This run uses the ASAP7 PDK with modified .lib files. The gates' delay, capacitance and power values were changed, so the results differ from those of the original ASAP7. The other PDK files (.lef, .gds, wire RC) are unchanged.

$ cat src/rtl/systolic_pkg.sv
// Shared types and default widths for the systolic array sequencer.
package systolic_pkg;

  localparam int unsigned DW    = 8;
  localparam int unsigned N_DEF = 4;

  typedef enum logic [2:0] {IDLE, LOAD, FEED, DRAIN, DONE} ctrl_state_t;

  typedef logic [DW-1:0] elem_t;

endpackage

$ cat src/rtl/systolic_skew_gen.sv
// Operand buffers plus skewed wavefront slices: lane i emits A[i][t-i] and B[t-i][i] or zero.
module systolic_skew_gen #(
  parameter int unsigned N  = 4,
  parameter int unsigned DW = 8,
  parameter int unsigned CW = 3
) (
  input  logic            clk,
  input  logic            wr_en,
  input  logic [CW-1:0]   wr_k,
  input  logic [N*DW-1:0] ld_a,
  input  logic [N*DW-1:0] ld_b,
  input  logic [CW-1:0]   t,
  output logic [N*DW-1:0] a_skew,
  output logic [N*DW-1:0] b_skew
);

  localparam int unsigned KW = (N > 1) ? $clog2(N) : 1;

  for (genvar i = 0; i < N; i++) begin : g_lane
    // a_row holds row i of A, b_col holds column i of B, both indexed by k.
    logic [DW-1:0] a_row [N];
    logic [DW-1:0] b_col [N];
    logic [CW-1:0] d;
    logic          hit;

    always_ff @(posedge clk) begin
      if (wr_en) begin
        a_row[wr_k[KW-1:0]] <= ld_a[i*DW +: DW];
        b_col[wr_k[KW-1:0]] <= ld_b[i*DW +: DW];
      end
    end

    assign d   = t - CW'(i);
    assign hit = (t >= CW'(i)) && (d < CW'(N));

    assign a_skew[i*DW +: DW] = hit ? a_row[d[KW-1:0]] : '0;
    assign b_skew[i*DW +: DW] = hit ? b_col[d[KW-1:0]] : '0;
  end

endmodule

$ cat src/rtl/systolic_ctrl.sv
// Sequencer for an N x N output-stationary systolic array: load, skewed feed, drain, done.
module systolic_ctrl #(
  parameter int unsigned N  = systolic_pkg::N_DEF,
  parameter int unsigned DW = systolic_pkg::DW
) (
  input  logic            clk,
  input  logic            rst_n,
  input  logic            start,
  output logic            busy,
  input  logic            ld_valid,
  output logic            ld_ready,
  input  logic [N*DW-1:0] ld_a,
  input  logic [N*DW-1:0] ld_b,
  output logic [N*DW-1:0] a_feed,
  output logic [N*DW-1:0] b_feed,
  output logic            arr_clr,
  output logic            done
);

  import systolic_pkg::*;

  localparam int unsigned CW = $clog2(2 * N);
  localparam logic [CW-1:0] KLast = CW'(N - 1);
  localparam logic [CW-1:0] TLast = CW'(2 * N - 2);
  localparam logic [CW-1:0] DLast = CW'(N);

  ctrl_state_t   state_q, state_d;
  logic [CW-1:0] cnt_q, cnt_d;
  logic          wr_en;
  logic [N*DW-1:0] a_skew, b_skew;

  assign wr_en = (state_q == LOAD) && ld_valid;

  always_comb begin
    state_d = state_q;
    cnt_d   = cnt_q;
    unique case (state_q)
      IDLE: begin
        if (start) begin
          state_d = LOAD;
          cnt_d   = '0;
        end
      end
      LOAD: begin
        if (ld_valid) begin
          if (cnt_q == KLast) begin
            state_d = FEED;
            cnt_d   = '0;
          end else begin
            cnt_d = cnt_q + CW'(1);
          end
        end
      end
      FEED: begin
        if (cnt_q == TLast) begin
          state_d = DRAIN;
          cnt_d   = '0;
        end else begin
          cnt_d = cnt_q + CW'(1);
        end
      end
      DRAIN: begin
        if (cnt_q == DLast) begin
          state_d = DONE;
          cnt_d   = '0;
        end else begin
          cnt_d = cnt_q + CW'(1);
        end
      end
      DONE: begin
        state_d = IDLE;
        cnt_d   = '0;
      end
      default: begin
        state_d = IDLE;
        cnt_d   = '0;
      end
    endcase
  end

  // Skew is evaluated on the next count so the feed register lines up with FEED/t.
  systolic_skew_gen #(
    .N  (N),
    .DW (DW),
    .CW (CW)
  ) u_skew (
    .clk    (clk),
    .wr_en  (wr_en),
    .wr_k   (cnt_q),
    .ld_a   (ld_a),
    .ld_b   (ld_b),
    .t      (cnt_d),
    .a_skew (a_skew),
    .b_skew (b_skew)
  );

  always_ff @(posedge clk or negedge rst_n) begin
    if (!rst_n) begin
      state_q  <= IDLE;
      cnt_q    <= '0;
      busy     <= 1'b0;
      ld_ready <= 1'b0;
      arr_clr  <= 1'b0;
      done     <= 1'b0;
      a_feed   <= '0;
      b_feed   <= '0;
    end else begin
      state_q  <= state_d;
      cnt_q    <= cnt_d;
      busy     <= (state_d != IDLE);
      ld_ready <= (state_d == LOAD);
      arr_clr  <= (state_q == IDLE) && start;
      // done trails the DONE state by one cycle, landing in the following IDLE cycle.
      done     <= (state_q == DONE);
      a_feed   <= (state_d == FEED) ? a_skew : '0;
      b_feed   <= (state_d == FEED) ? b_skew : '0;
    end
  end

endmodule

$ cat config.mk
export PLATFORM = asap7
export DESIGN_NAME = systolic_ctrl
export DESIGN_NICKNAME = d
export VERILOG_FILES = /design/src/rtl/systolic_pkg.sv /design/src/rtl/systolic_skew_gen.sv /design/src/rtl/systolic_ctrl.sv
export SDC_FILE = /design/constraint.sdc
export NUM_CORES = 1
export LEC_CHECK = 0
export BC_NLDM_LIB_FILES = /design/modified/asap7sc7p5t_AO_RVT_FF_nldm_211120.lib /design/modified/asap7sc7p5t_INVBUF_RVT_FF_nldm_220122.lib /design/modified/asap7sc7p5t_OA_RVT_FF_nldm_211120.lib /design/modified/asap7sc7p5t_SIMPLE_RVT_FF_nldm_211120.lib /design/modified/asap7sc7p5t_SEQ_RVT_FF_nldm_220123.lib
export BUFFER_PORTS_ARGS = -buffer_cell BUFx2_ASAP7_75t_R
export CORE_MARGIN = 1
export CORE_UTILIZATION = 55
export CORNER = BC
export DETAILED_ROUTE_END_ITERATION = 10
export HOLD_SLACK_MARGIN = 10.0
export PLACE_DENSITY = 0.83
export SLEW_MARGIN = 20
export SYNTH_ARGS = -nofsm -noshare
export SYNTH_HDL_FRONTEND = slang
export SYNTH_SLANG_ARGS = --single-unit
$ cat constraint.sdc
# times in ps, capacitances in fF
create_clock -name clk -period 250 [get_ports clk]
set_input_delay 50 -clock clk [delete_from_list [all_inputs] [get_ports clk]]
set_output_delay 50 -clock clk [all_outputs]
set_load 5 [all_outputs]
$ cat asap7_excerpts/config.mk
# Some lines of asap7/config.mk
# The design's config.mk overrides what is set with ?=.
export DONT_USE_CELLS          = *x1p*_ASAP7* *xp*_ASAP7*
export DONT_USE_CELLS          += SDF* ICG*
export IO_PLACER_H             ?= M4
export IO_PLACER_V             ?= M5
export PLACE_DENSITY ?= 0.60
export MIN_ROUTING_LAYER       ?= M2
export MIN_CLK_ROUTING_LAYER   ?= M4
export MAX_ROUTING_LAYER       ?= M7
$ cat asap7_excerpts/tech.lef
# Some lines of asap7/lef/asap7_tech_1x_201209.lef
LAYER M2
  TYPE ROUTING ;
  DIRECTION HORIZONTAL ;
  WIDTH 0.018 ;
  PITCH 0.045 0.036 ;
END M2
LAYER M3
  TYPE ROUTING ;
  DIRECTION VERTICAL ;
  PITCH 0.036 ;
  WIDTH 0.018 ;
END M3
LAYER M4
  TYPE ROUTING ;
  DIRECTION HORIZONTAL ;
  PITCH 0.048 ;
  WIDTH 0.024 ;
END M4
LAYER M5
  TYPE ROUTING ;
  DIRECTION VERTICAL ;
  PITCH 0.048 ;
  WIDTH 0.024 ;
END M5
LAYER M6
  TYPE ROUTING ;
  DIRECTION HORIZONTAL ;
  PITCH 0.064 ;
  WIDTH 0.032 ;
END M6
LAYER M7
  TYPE ROUTING ;
  DIRECTION VERTICAL ;
  PITCH 0.064 ;
  WIDTH 0.032 ;
  TYPE ROUTING ;
  DIRECTION VERTICAL ;
END M7
# Some lines of asap7/lef/asap7sc7p5t_28_R_1x_220121a.lef
SITE asap7sc7p5t
  CLASS CORE ;
  SIZE 0.054 BY 0.270 ;
END asap7sc7p5t
$ cat asap7_excerpts/setRC.tcl
# Some lines of asap7/setRC.tcl
# Resistance in kohm and capacitance in fF, per um of wire. Final timing uses extracted values instead.
set_layer_rc -layer M2 -resistance 4.62311E-02 -capacitance 1.84542E-01
set_layer_rc -layer M3 -resistance 3.63251E-02 -capacitance 1.53955E-01
set_layer_rc -layer M4 -resistance 2.03083E-02 -capacitance 1.89434E-01
set_layer_rc -layer M5 -resistance 1.93005E-02 -capacitance 1.71593E-01
set_layer_rc -layer M6 -resistance 1.18619E-02 -capacitance 1.76146E-01
set_layer_rc -layer M7 -resistance 1.25311E-02 -capacitance 1.47030E-01
set_wire_rc -signal -resistance 3.23151E-02 -capacitance 1.73323E-01
set_wire_rc -clock -resistance 5.13971E-02 -capacitance 1.44549E-01
$ cat asap7_excerpts/modified/cells.lib
/* modified .lib: these are not the original PDK's values */
/* Excerpt of the modified library that the flow read. Cells: for some kinds of gate, the type with
   the most instances after synthesis of the first run. Some cells of the worst setup path after
   synthesis of the first run are included. Delay tables are given for some arcs of that path, cut
   to the rows and columns near its slews and loads. Where several tables fit an arc's edges, the
   slowest sets its delay; tables that set no delay on this path are left out. Further tables are
   examples, with their first few index points only. Units and nominal conditions, the same in each
   file, are given once. Other cells, attributes and tables are omitted. */
/* /design/modified/asap7sc7p5t_AO_RVT_FF_nldm_211120.lib (modified) */
library (asap7sc7p5t_AO_RVT_FF_nldm_211120) {
  delay_model : table_lookup;
  capacitive_load_unit (1,ff);
  leakage_power_unit : "1pW";
  time_unit : "1ps";
  voltage_unit : "1V";
  nom_voltage : 0.77;
  lu_table_template (delay_template_7x7_x1) {
    variable_1 : input_net_transition;
    variable_2 : total_output_net_capacitance;
  }
  power_lut_template (power_template_7x7_x1) {
    variable_1 : input_transition_time;
    variable_2 : total_output_net_capacitance;
  }
  cell (AO21x1_ASAP7_75t_R) {
    area : 0.08748;
    leakage_power () {
      value : 88.5763;
    }
    pin (Y) {
      direction : output;
      function : "(A1 * A2) + (B)";
      internal_power () {
        related_pin : "B";
        when : "(!A1 * !A2)";
        rise_power (power_template_7x7_x1) {
          index_1 ("5, 10, 20");
          index_2 ("0.72, 1.44, 2.88");
          values ( \
            "0.156949, 0.164333, 0.170736", \
            "0.149413, 0.155489, 0.162117", \
            "0.145001, 0.150508, 0.157508" \
          );
        }
      }
    }
    pin (A1) {
      direction : input;
      capacitance : 0.725409;
    }
    pin (A2) {
      direction : input;
      capacitance : 0.741982;
    }
    pin (B) {
      direction : input;
      capacitance : 0.742322;
    }
  }
  cell (AO22x1_ASAP7_75t_R) {
    area : 0.13122;
    pin (Y) {
      direction : output;
      function : "(A1 * A2) + (B1 * B2)";
      timing () {
        related_pin : "B1";
        timing_sense : positive_unate;
        timing_type : combinational;
        when : "(!A1 * A2 * B2)";
        cell_fall (delay_template_7x7_x1) {
          index_1 ("5, 10");
          index_2 ("0.72, 1.44");
          values ( \
            "10.5627, 11.9602", \
            "11.3889, 12.7836" \
          );
        }
      }
    }
    pin (A1) {
      direction : input;
      capacitance : 0.485692;
    }
    pin (A2) {
      direction : input;
      capacitance : 0.527779;
    }
    pin (B1) {
      direction : input;
      capacitance : 0.514199;
    }
    pin (B2) {
      direction : input;
      capacitance : 0.545371;
    }
  }
  cell (AOI22x1_ASAP7_75t_R) {
    area : 0.1458;
    pin (Y) {
      direction : output;
      function : "(!A1 * !B1) + (!A1 * !B2) + (!A2 * !B1) + (!A2 * !B2)";
      timing () {
        related_pin : "A2";
        timing_sense : negative_unate;
        timing_type : combinational;
        when : "(A1 * !B1 * B2)";
        cell_rise (delay_template_7x7_x1) {
          index_1 ("5, 10, 20");
          index_2 ("0.72, 1.44");
          values ( \
            "4.93169, 6.08526", \
            "5.80789, 6.89781", \
            "7.26544, 8.6468" \
          );
        }
      }
    }
    pin (A1) {
      direction : input;
      capacitance : 1.40272;
    }
    pin (A2) {
      direction : input;
      capacitance : 1.5619;
    }
    pin (B1) {
      direction : input;
      capacitance : 1.29073;
    }
    pin (B2) {
      direction : input;
      capacitance : 1.46082;
    }
  }
}
/* /design/modified/asap7sc7p5t_INVBUF_RVT_FF_nldm_220122.lib (modified) */
library (asap7sc7p5t_INVBUF_RVT_FF_nldm_211120) {
  lu_table_template (delay_template_7x7_x1) {
    variable_1 : input_net_transition;
    variable_2 : total_output_net_capacitance;
  }
  cell (BUFx12f_ASAP7_75t_R) {
    area : 0.26244;
    pin (Y) {
      direction : output;
      function : "A";
      timing () {
        related_pin : "A";
        timing_sense : positive_unate;
        timing_type : combinational;
        cell_fall (delay_template_7x7_x1) {
          index_1 ("5, 10, 20");
          index_2 ("11.52, 23.04");
          values ( \
            "12.179, 14.7147", \
            "13.5746, 16.1295", \
            "16.205, 18.775" \
          );
        }
      }
    }
    pin (A) {
      direction : input;
      capacitance : 2.65379;
    }
  }
  cell (BUFx2_ASAP7_75t_R) {
    area : 0.0729;
    leakage_power () {
      value : 95.6765;
    }
    pin (Y) {
      direction : output;
      function : "A";
    }
    pin (A) {
      direction : input;
      capacitance : 0.588583;
    }
  }
  cell (INVx1_ASAP7_75t_R) {
    area : 0.04374;
    leakage_power () {
      value : 26.4191;
    }
    pin (Y) {
      direction : output;
      function : "!A";
      timing () {
        related_pin : "A";
        timing_sense : negative_unate;
        timing_type : combinational;
        cell_fall (delay_template_7x7_x1) {
          index_1 ("5, 10");
          index_2 ("0.72, 1.44, 2.88, 5.76");
          values ( \
            "4.69356, 6.37879, 9.72935, 16.3992", \
            "5.91043, 7.93671, 11.3697, 17.9746" \
          );
        }
      }
    }
    pin (A) {
      direction : input;
      capacitance : 0.663205;
    }
  }
}
/* /design/modified/asap7sc7p5t_OA_RVT_FF_nldm_211120.lib (modified) */
library (asap7sc7p5t_OA_RVT_FF_nldm_211120) {
  lu_table_template (delay_template_7x7_x1) {
    variable_1 : input_net_transition;
    variable_2 : total_output_net_capacitance;
  }
  cell (OA21x2_ASAP7_75t_R) {
    area : 0.10206;
    leakage_power () {
      value : 71.0358;
    }
    pin (Y) {
      direction : output;
      function : "(A1 * B) + (A2 * B)";
      timing () {
        related_pin : "A1";
        timing_sense : positive_unate;
        timing_type : combinational;
        cell_rise (delay_template_7x7_x1) {
          index_1 ("5, 10");
          index_2 ("1.44, 2.88");
          values ( \
            "11.3617, 13.2", \
            "12.4233, 14.262" \
          );
        }
      }
    }
    pin (A1) {
      direction : input;
      capacitance : 0.593623;
    }
    pin (A2) {
      direction : input;
      capacitance : 0.62255;
    }
    pin (B) {
      direction : input;
      capacitance : 0.610868;
    }
  }
}
/* /design/modified/asap7sc7p5t_SIMPLE_RVT_FF_nldm_211120.lib (modified) */
library (asap7sc7p5t_SIMPLE_RVT_FF_nldm_250407) {
  lu_table_template (delay_template_7x7) {
    variable_1 : input_net_transition;
    variable_2 : total_output_net_capacitance;
  }
  power_lut_template (power_template_7x7) {
    variable_1 : input_transition_time;
    variable_2 : total_output_net_capacitance;
  }
  cell (AND3x1_ASAP7_75t_R) {
    area : 0.08748;
    cell_leakage_power : 36.7549;
    leakage_power () {
      value : 36.7549;
    }
    pin (Y) {
      direction : output;
      function : "(A * B * C)";
      timing () {
        related_pin : "A";
        timing_sense : positive_unate;
        timing_type : combinational;
        cell_rise (delay_template_7x7) {
          index_1 ("5, 10");
          index_2 ("0.72, 1.44");
          values ( \
            "15.5534, 18.0812", \
            "16.7933, 19.3071" \
          );
        }
      }
    }
    pin (A) {
      direction : input;
      capacitance : 0.614123;
    }
    pin (B) {
      direction : input;
      capacitance : 0.5757;
    }
    pin (C) {
      direction : input;
      capacitance : 0.606692;
    }
  }
  cell (NAND2x1_ASAP7_75t_R) {
    area : 0.08748;
    cell_leakage_power : 75.9437;
    leakage_power () {
      value : 75.9437;
    }
    pin (Y) {
      direction : output;
      function : "(!A) + (!B)";
      timing () {
        related_pin : "A";
        timing_sense : negative_unate;
        timing_type : combinational;
        cell_rise (delay_template_7x7) {
          index_1 ("5, 10, 20");
          index_2 ("0.72, 1.44, 2.88");
          values ( \
            "4.42032, 5.5616, 7.7801", \
            "5.35457, 6.50267, 8.73628", \
            "7.00775, 8.37381, 10.6955" \
          );
        }
      }
    }
    pin (A) {
      direction : input;
      capacitance : 1.18688;
    }
    pin (B) {
      direction : input;
      capacitance : 1.1886;
    }
  }
  cell (NOR2x1_ASAP7_75t_R) {
    area : 0.08748;
    cell_leakage_power : 53.6713;
    leakage_power () {
      value : 53.6713;
    }
    pin (Y) {
      direction : output;
      function : "(!A * !B)";
      timing () {
        related_pin : "A";
        timing_sense : negative_unate;
        timing_type : combinational;
        cell_rise (delay_template_7x7) {
          index_1 ("5, 10");
          index_2 ("0.72, 1.44, 2.88");
          values ( \
            "5.35426, 6.84497, 9.76061", \
            "6.316, 7.85429, 10.7845" \
          );
        }
      }
      internal_power () {
        related_pin : "B";
        rise_power (power_template_7x7) {
          index_1 ("5, 10");
          index_2 ("0.72, 1.44");
          values ( \
            "0.553638, 0.566433", \
            "0.539413, 0.550023" \
          );
        }
      }
    }
    pin (A) {
      direction : input;
      capacitance : 0.99139;
    }
    pin (B) {
      direction : input;
      capacitance : 1.00481;
    }
  }
  cell (OR3x1_ASAP7_75t_R) {
    area : 0.08748;
    pin (Y) {
      direction : output;
      function : "(A) + (B) + (C)";
      timing () {
        related_pin : "A";
        timing_sense : positive_unate;
        timing_type : combinational;
        cell_fall (delay_template_7x7) {
          index_1 ("5, 10");
          index_2 ("0.72, 1.44, 2.88");
          values ( \
            "17.0991, 19.5353, 23.5758", \
            "18.2691, 20.6961, 24.7428" \
          );
        }
      }
    }
    pin (A) {
      direction : input;
      capacitance : 0.679843;
    }
    pin (B) {
      direction : input;
      capacitance : 0.637714;
    }
    pin (C) {
      direction : input;
      capacitance : 0.672119;
    }
  }
  cell (OR4x1_ASAP7_75t_R) {
    area : 0.10206;
    cell_leakage_power : 54.6321;
    leakage_power () {
      value : 54.6321;
    }
    pin (Y) {
      direction : output;
      function : "(A) + (B) + (C) + (D)";
    }
    pin (A) {
      direction : input;
      capacitance : 0.683207;
    }
    pin (B) {
      direction : input;
      capacitance : 0.638191;
    }
    pin (C) {
      direction : input;
      capacitance : 0.636827;
    }
    pin (D) {
      direction : input;
      capacitance : 0.655661;
    }
  }
  cell (TIEHIx1_ASAP7_75t_R) {
    area : 0.04374;
    cell_leakage_power : 0.934034;
    leakage_power () {
      value : 0.934034;
    }
    pin (H) {
      direction : output;
      function : "1";
    }
  }
  cell (XNOR2x1_ASAP7_75t_R) {
    area : 0.17496;
    cell_leakage_power : 103.226;
    leakage_power () {
      value : 103.226;
    }
    pin (Y) {
      direction : output;
      function : "(A * B) + (!A * !B)";
      timing () {
        related_pin : "A";
        timing_sense : non_unate;
        timing_type : combinational;
        cell_rise (delay_template_7x7) {
          index_1 ("5, 10, 20");
          index_2 ("0.72, 1.44");
          values ( \
            "7.4134, 9.39428", \
            "8.98155, 10.9251", \
            "11.4576, 13.867" \
          );
        }
      }
    }
    pin (A) {
      direction : input;
      capacitance : 1.58035;
    }
    pin (B) {
      direction : input;
      capacitance : 1.59729;
    }
  }
}
/* /design/modified/asap7sc7p5t_SEQ_RVT_FF_nldm_220123.lib (modified) */
library (asap7sc7p5t_SEQ_RVT_FF_nldm_220123) {
  lu_table_template (delay_template_7x7) {
    variable_1 : input_net_transition;
    variable_2 : total_output_net_capacitance;
  }
  power_lut_template (passive_power_template_7x1) {
    variable_1 : input_transition_time;
  }
  cell (DFFHQNx1_ASAP7_75t_R) {
    area : 0.2916;
    leakage_power () {
      value : 158.233;
    }
    pin (QN) {
      direction : output;
      function : "IQN";
      timing () {
        related_pin : "CLK";
        timing_sense : non_unate;
        timing_type : rising_edge;
        cell_rise (delay_template_7x7) {
          index_1 ("5, 10, 20");
          index_2 ("0.72, 1.44");
          values ( \
            "18.9027, 20.7683", \
            "19.7836, 21.6268", \
            "21.2194, 23.086" \
          );
        }
      }
    }
    pin (CLK) {
      direction : input;
      capacitance : 0.50635;
      internal_power () {
        when : "(!D * !QN)";
        fall_power (passive_power_template_7x1) {
          index_1 ("5, 10");
          values ( \
            "0.839429, 0.832653" \
          );
        }
      }
    }
    pin (D) {
      direction : input;
      capacitance : 0.602709;
    }
    ff (IQN,IQNN) {
      clocked_on : "CLK";
      next_state : "!D";
    }
  }
}
(results with the modified .lib)
* Word level (Yosys, flattened, before mapping) *
Memory sizes are Yosys's and may differ from the RTL's.
Cells that the tools add are included.

word-level totals
  output and inout bits = 68
  memories kept = 8
  register bits after elaboration = 74
  memory bits (writable) = 256
  input bits = 68

operators by class
  reduce and logical (&&, ||, !) cells = 7
  equality and inequality tests = 9
  order comparisons = 7
  $add $sub $neg = 4
  mux-type cells = 24

memories
  memory                  words  width  rd ports  clocked after Yosys merged registers in  wr ports  line                     RTL
  u_skew.g_lane[0].a_row  4      8      1         0                                        1         systolic_skew_gen.sv:21  logic [DW-1:0] a_row [N];
  u_skew.g_lane[0].b_col  4      8      1         0                                        1         systolic_skew_gen.sv:22  logic [DW-1:0] b_col [N];
  u_skew.g_lane[1].a_row  4      8      1         0                                        1         systolic_skew_gen.sv:21
  u_skew.g_lane[1].b_col  4      8      1         0                                        1         systolic_skew_gen.sv:22
  u_skew.g_lane[2].a_row  4      8      1         0                                        1         systolic_skew_gen.sv:21
  u_skew.g_lane[2].b_col  4      8      1         0                                        1         systolic_skew_gen.sv:22
  2 more memories         -      -      -         -                                        -         -

operators with widths
  kind                                                                    number
  32-bit 2-to-1 mux                                                       2
  8-bit 2-to-1 mux                                                        8
  3-bit 2-to-1 mux                                                        10
  3-bit case mux with 4 select lines                                      2
  3-bit by 2-bit == test with 1-bit output (second input constant)        4
  3-bit < comparator (second input constant)                              4
  3-bit == test (second input constant)                                   3
  3-bit by 1-bit == test with 1-bit output (second input constant)        2
  3-bit by 2-bit >= comparator with 1-bit output (second input constant)  2
  3-bit by 2-bit subtractor with 3-bit output (second input constant)     2
  1-bit logical AND                                                       5
  3-bit by 1-bit adder with 3-bit output (second input constant)          1
  3-bit by 1-bit >= comparator with 1-bit output (second input constant)  1
  3-bit zero test                                                         1
  3-bit nonzero test                                                      1
  3-bit by 1-bit subtractor with 3-bit output (second input constant)     1
  1-bit 2-to-1 mux                                                        2

* Depth between registers and ports, before layout *
Gate-level depths: netlist of the first run.

  word-level depth = 9
  mapped depth = 10

* By module *
From an unflattened synthesis of the first run, not the netlist that was laid out.

second synthesis, totals
  cell total of the unflattened synthesis = 1,736
  area, all modules = 224.780 um2

modules (own cells, without submodules)
  module             times used  sequential area each (um2)  cells each  area each (um2)
  systolic_skew_gen  1           74.650                      1,463       179.611
  systolic_ctrl      1           28.052                      273         45.169

* Worst setup path before layout of the first run *
Ideal clock, no wire load.

  kind = input to register
  start = in ld_valid
  end = reg a_feed[22]
  setup slack = 52.4 ps
  stages = 9
  arrival time = 189.2 ps
  buffers on the path = 3
  cell sequence = INVx1 > OR5x1 > AO22x1 > OR3x1 > BUFx6f > OR4x1 > BUFx6f > BUFx12f > AOI22x1

between the ends
  word-level cells in the longest chain between the ends = 7
  elaborated cells on any way between the ends = 12
  classes of those cells = add/sub: 1; order compare: 2; eq/ne: 1; mux: 6; reduce/logical: 1; memory: 1

RTL lines
  element                                      line                     RTL
  start: declaration                           systolic_ctrl.sv:10      input logic ld_valid,
  3-bit 2-to-1 mux                             systolic_ctrl.sv:45      if (ld_valid) begin
  3-bit case mux with 4 select lines           systolic_ctrl.sv:37      unique case (state_q)
  3-bit by 2-bit subtractor with 3-bit output  systolic_skew_gen.sv:33  assign d = t - CW'(i);
  3-bit < comparator                           systolic_skew_gen.sv:34  assign hit = (t >= CW'(i)) && (d < CW'(N));
  1-bit logical AND                            systolic_skew_gen.sv:34
  8-bit 2-to-1 mux                             systolic_skew_gen.sv:36  assign a_skew[i*DW +: DW] = hit ? a_row[d[KW-1:0]] : '0;
  32-bit 2-to-1 mux *                          systolic_ctrl.sv:115     a_feed <= (state_d == FEED) ? a_skew : '0;
  end signal: assignment                       systolic_ctrl.sv:115
  end: declaration                             systolic_ctrl.sv:14      output logic [N*DW-1:0] a_feed,

Every way passes the cells marked *; elsewhere a longest branch is shown, timed or not.

* Worst setup path after layout of the first run *
  start = reg cnt_q[0]
  end = reg b_feed[15]

between the ends
  word-level cells in the longest chain between the ends = 9
  elaborated cells on any way between the ends = 23
  classes of those cells = add/sub: 2; order compare: 2; eq/ne: 4; mux: 13; reduce/logical: 1; memory: 1

RTL lines
  element                                                                                                    line                     RTL
  start: declaration                                                                                         systolic_ctrl.sv:28      logic [CW-1:0] cnt_q, cnt_d;
  start signal: assignment                                                                                   systolic_ctrl.sv:109     cnt_q <= cnt_d;
  3-bit by 1-bit adder with 3-bit output / 3-bit by 2-bit == test with 1-bit output (equally long branches)  -
  3-bit 2-to-1 mux                                                                                           systolic_ctrl.sv:46      if (cnt_q == KLast) begin
  3-bit 2-to-1 mux                                                                                           systolic_ctrl.sv:45
  3-bit case mux with 4 select lines                                                                         systolic_ctrl.sv:37
  3-bit by 1-bit subtractor with 3-bit output                                                                systolic_skew_gen.sv:33
  3-bit < comparator                                                                                         systolic_skew_gen.sv:34
  1-bit logical AND                                                                                          systolic_skew_gen.sv:34
  8-bit 2-to-1 mux                                                                                           systolic_skew_gen.sv:37  assign b_skew[i*DW +: DW] = hit ? b_col[d[KW-1:0]] : '0;
  32-bit 2-to-1 mux *                                                                                        systolic_ctrl.sv:116     b_feed <= (state_d == FEED) ? b_skew : '0;
  end signal: assignment                                                                                     systolic_ctrl.sv:116
  end: declaration                                                                                           systolic_ctrl.sv:15      output logic [N*DW-1:0] b_feed,

Marked as above.

* Cells and area after synthesis of the first run, for the excerpt's cell types *
cells by type
  cell                           number  area of all instances (um2)
  AO21x1                         263     23.007
  DFFHQNx1                       256     74.650
  NOR2x1                         220     19.246
  BUFx2                          134     9.769
  AND3x1                         131     11.460
  INVx1                          106     4.636
  OA21x2                         77      7.859
  OR4x1                          50      5.103
  AOI22x1                        48      6.998
  OR3x1                          23      2.012
  NAND2x1                        18      1.575
  BUFx12f                        2       0.525
  XNOR2x1                        1       0.175
  AO22x1                         1       0.131
  TIEHIx1                        1       0.044
  types not in the excerpt (21)  218     47.239
  all cells                      1,549   214.428

* Worst setup path after synthesis of the first run, arc by arc *
Ideal clock, no wire load.

start of the path
  kind = input to register
  arrival at the input port = 50.0 ps

arc by arc
  cell     pins     edge in and out  slew at the input (ps)  fanout  load capacitance (fF)  cell delay (ps)  arrival at the output (ps)
  INVx1    A to Y   rise to fall     0.0                     3       1.95                   6.0              56.0
  OR5x1    A to Y   fall to fall     10.2                    1       0.51                   23.7             79.6
  AO22x1   B1 to Y  fall to fall     9.7                     2       1.34                   12.5             92.2
  OR3x1    A to Y   fall to fall     6.6                     1       1.36                   19.6             111.8
  BUFx6f   A to Y   fall to fall     11.1                    7       6.15                   13.5             125.3
  OR4x1    D to Y   fall to fall     7.6                     1       1.36                   27.0             152.3
  BUFx6f   A to Y   fall to fall     12.6                    7       12.02                  16.3             168.6
  BUFx12f  A to Y   fall to fall     11.9                    10      15.61                  15.0             183.6
  AOI22x1  A2 to Y  fall to rise     10.0                    1       0.60                   5.6              189.2

end of the path
  arrival time = 189.2 ps
  data required time = 241.7 ps
  setup slack = 52.4 ps

(results with the modified .lib)
==> summary.md, run 1 <==
| Metric | Value |
|---|---|
| P per Cell Area | `48900 nW/µm²` |
| Die H | `between 20 and 25 µm` |
| Max Fclk | `between 4 and 5 GHz` |
| R2R Setup Slk | `approximately 13 ps` |
| Worst Setup Start Kind | `flop` |
| Sequential power share | `roughly two fifths` |
| Synth Register Bits | `330` |
| All-Layer GR Usage | `about an eighth` |
| Design internal power | `~7600 µW` |
| Worst Path Required | `around 300 ps` |
| Reg clk slew, reported paths | `11 ps` |
| Max Buffers Root-to-Sink | `3` |
| VDD IR max | `about 14 mV` |
| Status | `finished clean` |
| Vias | `15.1k` |
| CTS tree | `done` |
| Tcrit/Tclk final | `a little over nine tenths` |
| Combinational fraction of design power | `49.2%` |
| Reg2Reg Capture Point | `b_feed[15]` |
| Hold endpoint | `u_skew.g_lane[3].a_row[0][4]` |
| Initial detailed-routing violation count | `438` |
| Final hold vios | `0` |
| Final worst slack | `roughly 13 ps` |
| Die W | `roughly 22 µm` |
| Total Wirelength | `around 4700 µm` |
| Multi-input logic area | `between 90 and 100 µm²` |
| Area leader, netlist | `DFFHQNx1` |
| Worst clock skew | `about 5.5 ps` |
| Worst hold stages | `3` |
| RD Place Congestion | `about 0.57` |
| Hold Path Class | `in -> reg` |
| Part of the power in the clock network | `between 10% and 20%` |
| First-pass GRT wire length | `7300 µm` |
| Register area | `about 100 µm²` |
| Total CTS buffers | `37` |
| Post-Layout Cell Count | `1932` |
| Area after DPL | `226 µm²` |
| DIE AREA | `473 µm²` |
| Dpl ws | `between 30 and 40 ps` |
| Crit Path Max Fanout | `63` |
| Crit path capture type | `flop` |
| Post-synthesis async set-or-reset flop share | `approximately 22%` |
| Grt total ovfl | `0` |
| Post-Route Setup TNS | `0 ps` |
| Hold Startpoint | `ld_a[28]` |
| Worst r2r src | `cnt_q[0]` |
| Synth top cells by count | `AO21x1 (263), DFFHQNx1 (256), NOR2x1 (220)` |
| Core Area | `between 300 and 400 µm²` |
| Largest net degree at the start of global routing | `between 60 and 70` |
| Synth cell types | `36` |
| RSZ-0062 raised after global routing | `no` |
| Post-synthesis cell area | `214 µm²` |
| H-Tree Depth | `2` |
| Rel. slew slack | `about two thirds` |
| Critical path class | `reg -> reg` |
| Area grow syn2layout | `11.9%` |
| DRC violation count after routing | `0` |
| Top cell type's share of synthesized area | `a little over a third` |
| TritonRoute pass-1 iters | `5` |
| Vias in the first global route | `approximately 14k` |
| Dpl cells | `1799` |
| Sink Count | `330` |
| Avg Cell Area, Syn | `around 0.14 µm²` |
| CTS Root Cell | `BUFx4` |
| Sequential share of the synthesized area | `47.9%` |
| Fillers | `1899` |
| P_leak | `0.135 µW` |
| Tmin final | `roughly 240 ps` |
| Worst skew pair latency | `62 ps` |
| WP data arrival | `approximately 290 ps` |
| Fin util | `between 60% and 70%` |
| Final ANT Viol Nets | `0` |
| Nets | `around 1.8k` |
| Design Area, Final | `between 200 and 250 µm²` |
| Setup violations, final | `0` |
| Via density | `roughly 7.8` |
| Count leader, synth | `AO21x1` |
| Switching Share | `34.8%` |
| Yosys warning total | `1` |
| Top cells by area, synth | `DFFHQNx1 (35%), DFFASRHQNx1 (13%), AO21x1 (11%)` |
| IO Pins | `136` |
| Measured slew at the worst slew-check pin | `between 100 and 150 ps` |
| Ant diodes | `0` |
| Fraction of layout cells with a size suffix above 1 | `between 20 and 25%` |
| Reg2Reg Depth | `7` |
| # Max-Cap Violations | `0` |
| Pins over their slew limit | `0` |
| IO buf count | `around 140` |
| Cells after synthesis | `approximately 1.5k` |
| Switching power | `a little over 4000 µW` |
| WL per Instance | `approximately 2.4 µm` |
| Main synth FF type | `DFFHQNx1` |
| Post-CTS Setup Inserts | `0` |
| Row cnt | `72` |
| Post-DP HPWL | `between 2000 and 3000 µm` |
| Initial Utilization | `about 56%` |
placed cells by master (no fill, tap or decap), types with 3 or more instances in the layout:
cell type and n:
AOI22x1 48, AO211x2 5, BUFx8 37, NAND2x1 17
INVx1 106, OA21x2 77, TIEHIx1 74, BUFx3 23
OR2x2 5, AO21x1 263, BUFx4 5, AO221x1 49
AND2x2 20, DFFHQNx1 256, BUFx6f 23, INVx2 3
AOI221x1 16, AND4x1 18, AND3x1 130, BUFx2 224
OR4x1 50, DFFASRHQNx1 74, NOR2x1 219, OR3x1 23
sequential cells by signal (all words and copies together), names as in the netlist:
signal,cells
busy,1
ld_ready,1
cnt_q,3
done,1
u_skew.g_lane.a_row,128
u_skew.g_lane.b_col,128
state_q,3
a_feed,32
arr_clr,1
b_feed,32
cell families (layout without fill, tap and decap cells):
kind of cell / count (synthesis) / count (layout) / synth area share, %
xor+xnor: 1 / 1 / 0.0816
compound gates: 467 / 467 / 23.6
other cells: 1 / 74 / 0.0204
buf+inv: 259 / 425 / 7.81
flops: 330 / 330 / 47.9
simple gates: 491 / 491 / 20.6
per-stage QoR:
stage	hold slack, ps	total power (µW)
6_report	13.3	11700
5_1_grt	10.1	12000
4_1_cts	10.7	11700
3_5_place_dp	25.4	10200
3_3_place_gp	25.4	10200
2_1_floorplan	24.9	9700
critical path, stage by stage (launching register included):
cell and delay (ps):
DFFASRHQNx1 33, INVx2 19, OR3x1 30, AO221x2 28, BUFx24 25, AND3x1 25, OR4x1 27, AOI22x1 7
timing repair:
action                    4_1_cts  5_1_grt
hold endpoints to repair      244        6
hold buffers                   65        3
gates resized for setup         0        0
power groups by stage:
stage | clock network (µW) | logic [µW] | registers [µW]
global placement | 0 | 5630 | 4550
floorplan | 0 | 5200 | 4490
detailed placement | 0 | 5690 | 4560
global route | 1510 | 5970 | 4540
finish | 1450 | 5770 | 4500
CTS | 1450 | 5730 | 4500
cell type report:
cell class              count  area share [%]
inverters                 109            2.00
flip-flops and latches    330            42.8
repair buffers            251            8.77
multi-input cells         959            39.6
tie cells                  74            1.35
clock buffers              65            3.69
well taps                 144            1.75
routing by layer:
metal	wire (µm)	track usage (%)	vias to the layer above	part of all wire [%]
M1	-	-	5710	-
M2	1610	26.8	8153	34
M4	575	2.44	152	12
M7	0	0	-	0
M3	2380	25.3	1130	51
M5	130	2.27	2	2.8
M6	1	0	0	0.021
worst max path at each step:
stage | from | to | slack, ps | cells past startpoint
2_1_floorplan | ld_valid | a_feed[22] | 52 | 9
3_3_place_gp | ld_valid | b_feed[12] | 34 | 8
3_5_place_dp | ld_valid | b_feed[11] | 34 | 8
4_1_cts | cnt_q[0] | b_feed[11] | 34 | 8
5_1_grt | cnt_q[0] | b_feed[12] | 19 | 7
6_report | cnt_q[0] | b_feed[15] | 13 | 7
Power figures use the tool's default switching activity.
==> run 2, diff against run 1 <==
--- a/config.mk
+++ b/config.mk
@@ -13,6 +13,7 @@
 export DETAILED_ROUTE_END_ITERATION = 10
 export HOLD_SLACK_MARGIN = 10.0
 export PLACE_DENSITY = 0.83
+export REMOVE_ABC_BUFFERS = 1
 export SLEW_MARGIN = 20
 export SYNTH_ARGS = -nofsm -noshare
 export SYNTH_HDL_FRONTEND = slang
(results with the modified .lib)
==> run 2 against run 1 <==
Die area unchanged. Sequential share of layout area decreased by 0.052 points. Routed wire length decreased by 3.3%. Total power increased by 0.45%. Cell area increased by 0.12%. Setup slack improved by 6.4 ps. Clock skew about the same. Critical path type unchanged. Largest cell class unchanged. Highest routed layer is now M5.
==> summary.md, run 2 (synthesis results as in run 1) <==
| Metric | Value |
|---|---|
| Status | `finished clean` |
| Final worst slack | `about 19 ps` |
| DRC violation count after routing | `0` |
| Fraction of layout cells with a size suffix above 1 | `approximately a quarter` |
| Worst path max stage delay | `41 ps` |
| H-Tree Depth | `2` |
| Initial detailed-routing violation count | `~420` |
| # Max-Cap Violations | `0` |
| Core Area | `approximately 380 µm²` |
| Final hold vios | `0` |
| Fillers | `1904` |
| Grt total ovfl | `0` |
| Worst clock skew | `roughly 5.5 ps` |
| WP data arrival | `between 200 and 300 ps` |
| Design Area, Final | `around 240 µm²` |
| Area after DPL | `about 230 µm²` |
| Total power | `around 12000 µW` |
| Reg clk slew, reported paths | `roughly 13 ps` |
| Via density | `7.78` |
| P per Cell Area | `~49000 nW/µm²` |
| Post-DP HPWL | `between 2000 and 3000 µm` |
| Measured slew at the worst slew-check pin | `about 110 ps` |
| Vias | `~15k` |
| Dpl ws | `around 20 ps` |
| Max Fclk | `about 4.3 GHz` |
| Nets | `around 1.8k` |
| CTS tree | `done` |
| Die H | `about 22 µm` |
| Final ANT Viol Nets | `0` |
| Hold WS | `between 10 and 15 ps` |
| Area grow syn2layout | `12.1%` |
| Rel. slew slack | `between 60 and 70%` |
| Initial Utilization | `~56%` |
| IO buf count | `roughly 140` |
| Crit path capture type | `flop` |
| Reg2Reg Depth | `7` |
| Tmin final | `~230 ps` |
| Total Wirelength | `between 4000 and 5000 µm` |
| Vias in the first global route | `13.9k` |
| Worst-path cell with the longest stage delay | `AO211x2` |
| M4 usage | `~2.7%` |
| CTS Root Cell | `BUFx4` |
| Total CTS buffers | `37` |
| Commonest cells after routing, fill and taps aside | `AO21x1 (263), DFFHQNx1 (256), NOR2x1 (219), BUFx2 (219), AND3x1 (130)` |
| Critical path class | `reg -> reg` |
| Tcrit/Tclk final | `between 90% and 100%` |
| Worst hold stages | `3` |
| First-pass GRT wire length | `7160 µm` |
| Pins over their slew limit | `0` |
| Worst skew pair latency | `between 60 and 70 ps` |
| Sink Count | `between 300 and 400` |
| IO Pins | `136` |
| TritonRoute pass-1 iters | `4` |
| Worst Path Required | `307 ps` |
| GR Util M2 | `26.3%` |
| Hold Path Class | `in -> reg` |
| Row cnt | `between 70 and 80` |
| Crit Path Max Fanout | `between 60 and 70` |
| VDD IR max | `18.0 mV` |
| All-Layer GR Usage | `between 10 and 15%` |
| WL per Instance | `approximately 2.3 µm` |
| Largest net degree at the start of global routing | `73` |
| RD Place Congestion | `~0.57` |
| Post-CTS sizing | `0` |
| Max Buffers Root-to-Sink | `3` |
| GR Util M3 | `about a quarter` |
| Crit path cell chain | `XNOR2x1 > OR3x1 > AO221x2 > NAND2x1 > BUFx6f > AO211x2 > AOI22x1` |
| Ant diodes | `0` |
| Setup violations, final | `0` |
| Commonest non-fill, non-tap cell in the layout | `AO21x1` |
| RSZ-0062 raised after global routing | `no` |
| Gr busiest metal | `M2` |
| P_leak | `around 0.13 µW` |
| DIE AREA | `between 400 and 500 µm²` |
| Worst Setup Start Kind | `flop` |
| Die W | `21.7 µm` |
| Post-CTS Setup Inserts | `0` |
[run 2: changes by cell type in the layout (fill, tap and decap cells not counted), sizes merged]
cell,delta
BUF,-1
INV,+2
[run 2: metrics by stage]
| step | TNS, ps | instances | util, % |
|---|---|---|---|
| 6_report | 0 | 1933 | 62.7 |
| 5_1_grt | 0 | 1933 | 62.7 |
| 4_1_cts | 0 | 1930 | 62.7 |
| 3_5_place_dp | 0 | 1796 | 58.8 |
| 3_3_place_gp | 0 | 1796 | 58.8 |
| 2_1_floorplan | -28249 | 1472 | - |
[run 2: timing repair]
item                                    CTS  global route
endpoints found under the setup margin    0             0
hold endpoints to repair                236             6
hold buffers                             66             3
[run 2: worst max-delay path: cells and delay by family (launching register included)]
kind	cells	cell delay, ps
DFF	1	38
buffers and inverters	1	22
xor gates and xnor gates	1	21
and+or+nand+nor	2	38
AOI/OAI and AO/OA	3	72
[run 2: power breakdown]
part	switching [µW]	internal, µW
registers	567	3950
logic	2820	2870
clock network	694	883
total	4080	7700
[run 2: layer usage]
metal	vias to the layer above	share of wire, %	wire length (µm)
M4	139	12	561
M6	0	0	0
M2	8071	35	1590
M5	0	2.9	132
M7	-	0	0
M1	5709	-	-
M3	1124	50	2260
[run 2: worst paths after layout]
check / to / start / slack, ps
setup / recovery: b_feed[14] / cnt_q[1] / 19
hold / removal: u_skew.g_lane[0].a_row[2][2] / ld_a[2] / 11
setup reg to reg: b_feed[14] / cnt_q[1] / 19
hold reg to reg: u_skew.g_lane[3].a_row[2][7] / u_skew.g_lane[3].a_row[2][7] / 26
max in group asynchronous: a_feed[11] / rst_n / 204
min in group asynchronous: done / rst_n / 19
[run 2: final cells by class]
type                       instances  area [µm²]  share of cell area [%]
timing repair buffer             249        20.3                    8.43
clock buffer                      66        9.77                    4.07
tie                               74        3.24                    1.35
clock inverter                     2       0.160                  0.0667
inverter                         109        4.81                    2.00
tap                              144        4.20                    1.75
sequential                       330         103                    42.7
multi-input combinational        959        95.1                    39.6
==> run 3, diff against run 2 <==
--- a/config.mk
+++ b/config.mk
@@ -10,6 +10,7 @@
 export CORE_MARGIN = 1
 export CORE_UTILIZATION = 55
 export CORNER = BC
+export CTS_BUF_LIST = BUFx8_ASAP7_75t_R
 export DETAILED_ROUTE_END_ITERATION = 10
 export HOLD_SLACK_MARGIN = 10.0
 export PLACE_DENSITY = 0.83
(results with the modified .lib)
==> run 3 against run 2 <==
Sequential power about the same. Clock skew hardly changed. Register-to-register slack improved by 9 ps. Critical endpoint is now b_feed[13]. Largest power group unchanged.
==> summary.md, run 3 (synthesis results as in run 1) <==
| Metric | Value |
|---|---|
| Core Area | `between 300 and 400 µm²` |
| Crit Path Max Fanout | `66` |
| Vias in the first global route | `roughly 14k` |
| Die W | `between 20 and 25 µm` |
| Total power | `~12000 µW` |
| Final worst slack | `28.7 ps` |
| CP top delay family | `compound AO/OA/AOI/OAI gates` |
| Hold Startpoint | `ld_b[2]` |
| RSZ-0062 raised after global routing | `no` |
| IO Pins | `136` |
| Area grow syn2layout | `11.0%` |
| Status | `finished clean` |
| RD Place Congestion | `0.568` |
| DIE AREA | `around 470 µm²` |
| All-Layer GR Usage | `between 10% and 20%` |
| Hold endpoint | `u_skew.g_lane[0].b_col[3][2]` |
| Worst Path Required | `~300 ps` |
| First-pass GRT wire length | `between 7000 and 8000 µm` |
| Initial detailed-routing violation count | `around 380` |
| Reg clk slew, reported paths | `roughly 10 ps` |
| Critical path buffer and inverter count | `1` |
| P_leak | `0.133 µW` |
| Setup violations, final | `0` |
| Critical path class | `reg -> reg` |
| CTS tree | `done` |
| TritonRoute pass-1 iters | `4` |
| Hold Path Class | `in -> reg` |
| Crit path cell chain | `XNOR2x1 > OR3x1 > AO221x2 > NAND2x1 > BUFx6f > AO211x2 > AOI22x1` |
| Max Buffers Root-to-Sink | `3` |
| Worst Setup Start Kind | `flop` |
| Final ANT Viol Nets | `0` |
| # Max-Cap Violations | `0` |
| Total CTS buffers | `37` |
| Tcrit/Tclk final | `88.5%` |
| R2R Setup Slk | `29 ps` |
| Row cnt | `72` |
| Sink Count | `330` |
| CTS Root Cell | `BUFx8` |
| Design Area, Final | `between 200 and 250 µm²` |
| Commonest non-fill, non-tap cell in the layout | `AO21x1` |
| Post-CTS sizing | `0` |
| Reg2Reg Capture Point | `b_feed[13]` |
| Tmin final | `around 220 ps` |
| Final hold vios | `0` |
| Total Wirelength | `approximately 4500 µm` |
| Crit path capture type | `flop` |
| WL per Instance | `around 2.4 µm` |
| Via density | `7.81` |
| Area after DPL | `approximately 230 µm²` |
| Die H | `21.7 µm` |
| VDD IR max | `18.3 mV` |
| Commonest cells after routing, fill and taps aside | `AO21x1 (263), DFFHQNx1 (256), NOR2x1 (219), BUFx2 (179), AND3x1 (130)` |
| Fraction of layout cells with a size suffix above 1 | `between 20% and 30%` |
| Initial Utilization | `roughly 56%` |
| Worst path max stage delay | `a little under 40 ps` |
| Nets | `between 1.5k and 2k` |
| Worst hold stages | `2` |
| Hold-fix buffers, CTS | `40` |
| DRC violation count after routing | `0` |
| Pins over their slew limit | `0` |
| Worst-path cell with the longest stage delay | `AO211x2` |
| Vias | `approximately 15k` |
| IO buf count | `about 140` |
| Worst r2r src | `cnt_q[1]` |
| Largest net degree at the start of global routing | `73` |
| WP data arrival | `271 ps` |
| Ant diodes | `0` |
| Post-CTS Setup Inserts | `0` |
| Dpl ws | `20.2 ps` |
| Worst clock skew | `5.53 ps` |
| H-Tree Depth | `2` |
| Rel. slew slack | `67.8%` |
| Reg2Reg Depth | `7` |
| Post-DP HPWL | `2790 µm` |
| Grt total ovfl | `0` |
| P per Cell Area | `49100 nW/µm²` |
| Measured slew at the worst slew-check pin | `between 100 and 150 ps` |
| Max Fclk | `between 4 and 5 GHz` |
| Worst skew pair latency | `about 56 ps` |
## run 3: cell count changes in the layout (fill, tap and decap cells not counted), moves of 3 or more
cell | before | now
BUFx2 | 219 | 179
INVx1 | 106 | 121
BUFx8 | 42 | 48
BUFx4 | 5 | 0
BUFx12 | 3 | 0
INVx2 | 3 | 6
## run 3: routing by layer
metal / vias up / global-route usage, % / wire, µm
M1: 5659 / - / -
M2: 8048 / 26.1 / 1600
M3: 1066 / 23.7 / 2240
M4: 127 / 2.78 / 547
M5: 0 / 2.34 / 129
M6: 0 / 0 / 0
M7: - / 0 / 0
## run 3: final cells by class
type / count / area, µm²
clock buffer: 48 / 8.40
clock inverter: 20 / 0.991
fill: 1924 / 145
inverter: 109 / 4.81
multi-input combinational: 959 / 95.1
sequential: 330 / 103
tap: 144 / 4.20
tie: 74 / 3.24
timing repair buffer: 224 / 18.4
## run 3: how the worst max path moves through the flow
stage               startpoint          to  slack, ps  cells past startpoint
finish                cnt_q[1]  b_feed[13]         29                      7
global placement      ld_valid   b_feed[9]         22                      8
CTS                   cnt_q[1]  b_feed[10]         30                      7
floorplan             cnt_q[1]  a_feed[10]       -201                      7
global route        state_q[0]  a_feed[10]         20                      7
detailed placement    ld_valid   b_feed[9]         20                      8
## run 3: stage by stage
step	instances	TNS (ps)	utilization (%)	hold WS (ps)
finish	1908	0	62.1	10.5
global route	1908	0	62.1	10.0
CTS	1904	0	62.0	10.0
detailed placement	1796	0	58.8	25.4
global placement	1796	0	58.8	25.5
floorplan	1472	-28249	-	24.9
## run 3: power by group
group	total [µW]	leakage, µW	switching (µW)	internal, µW
Sequential	4510	0.0493	567	3950
Clock	1500	0.00841	696	803
Combinational	5680	0.0753	2810	2860
Total	11700	0.133	4070	7620
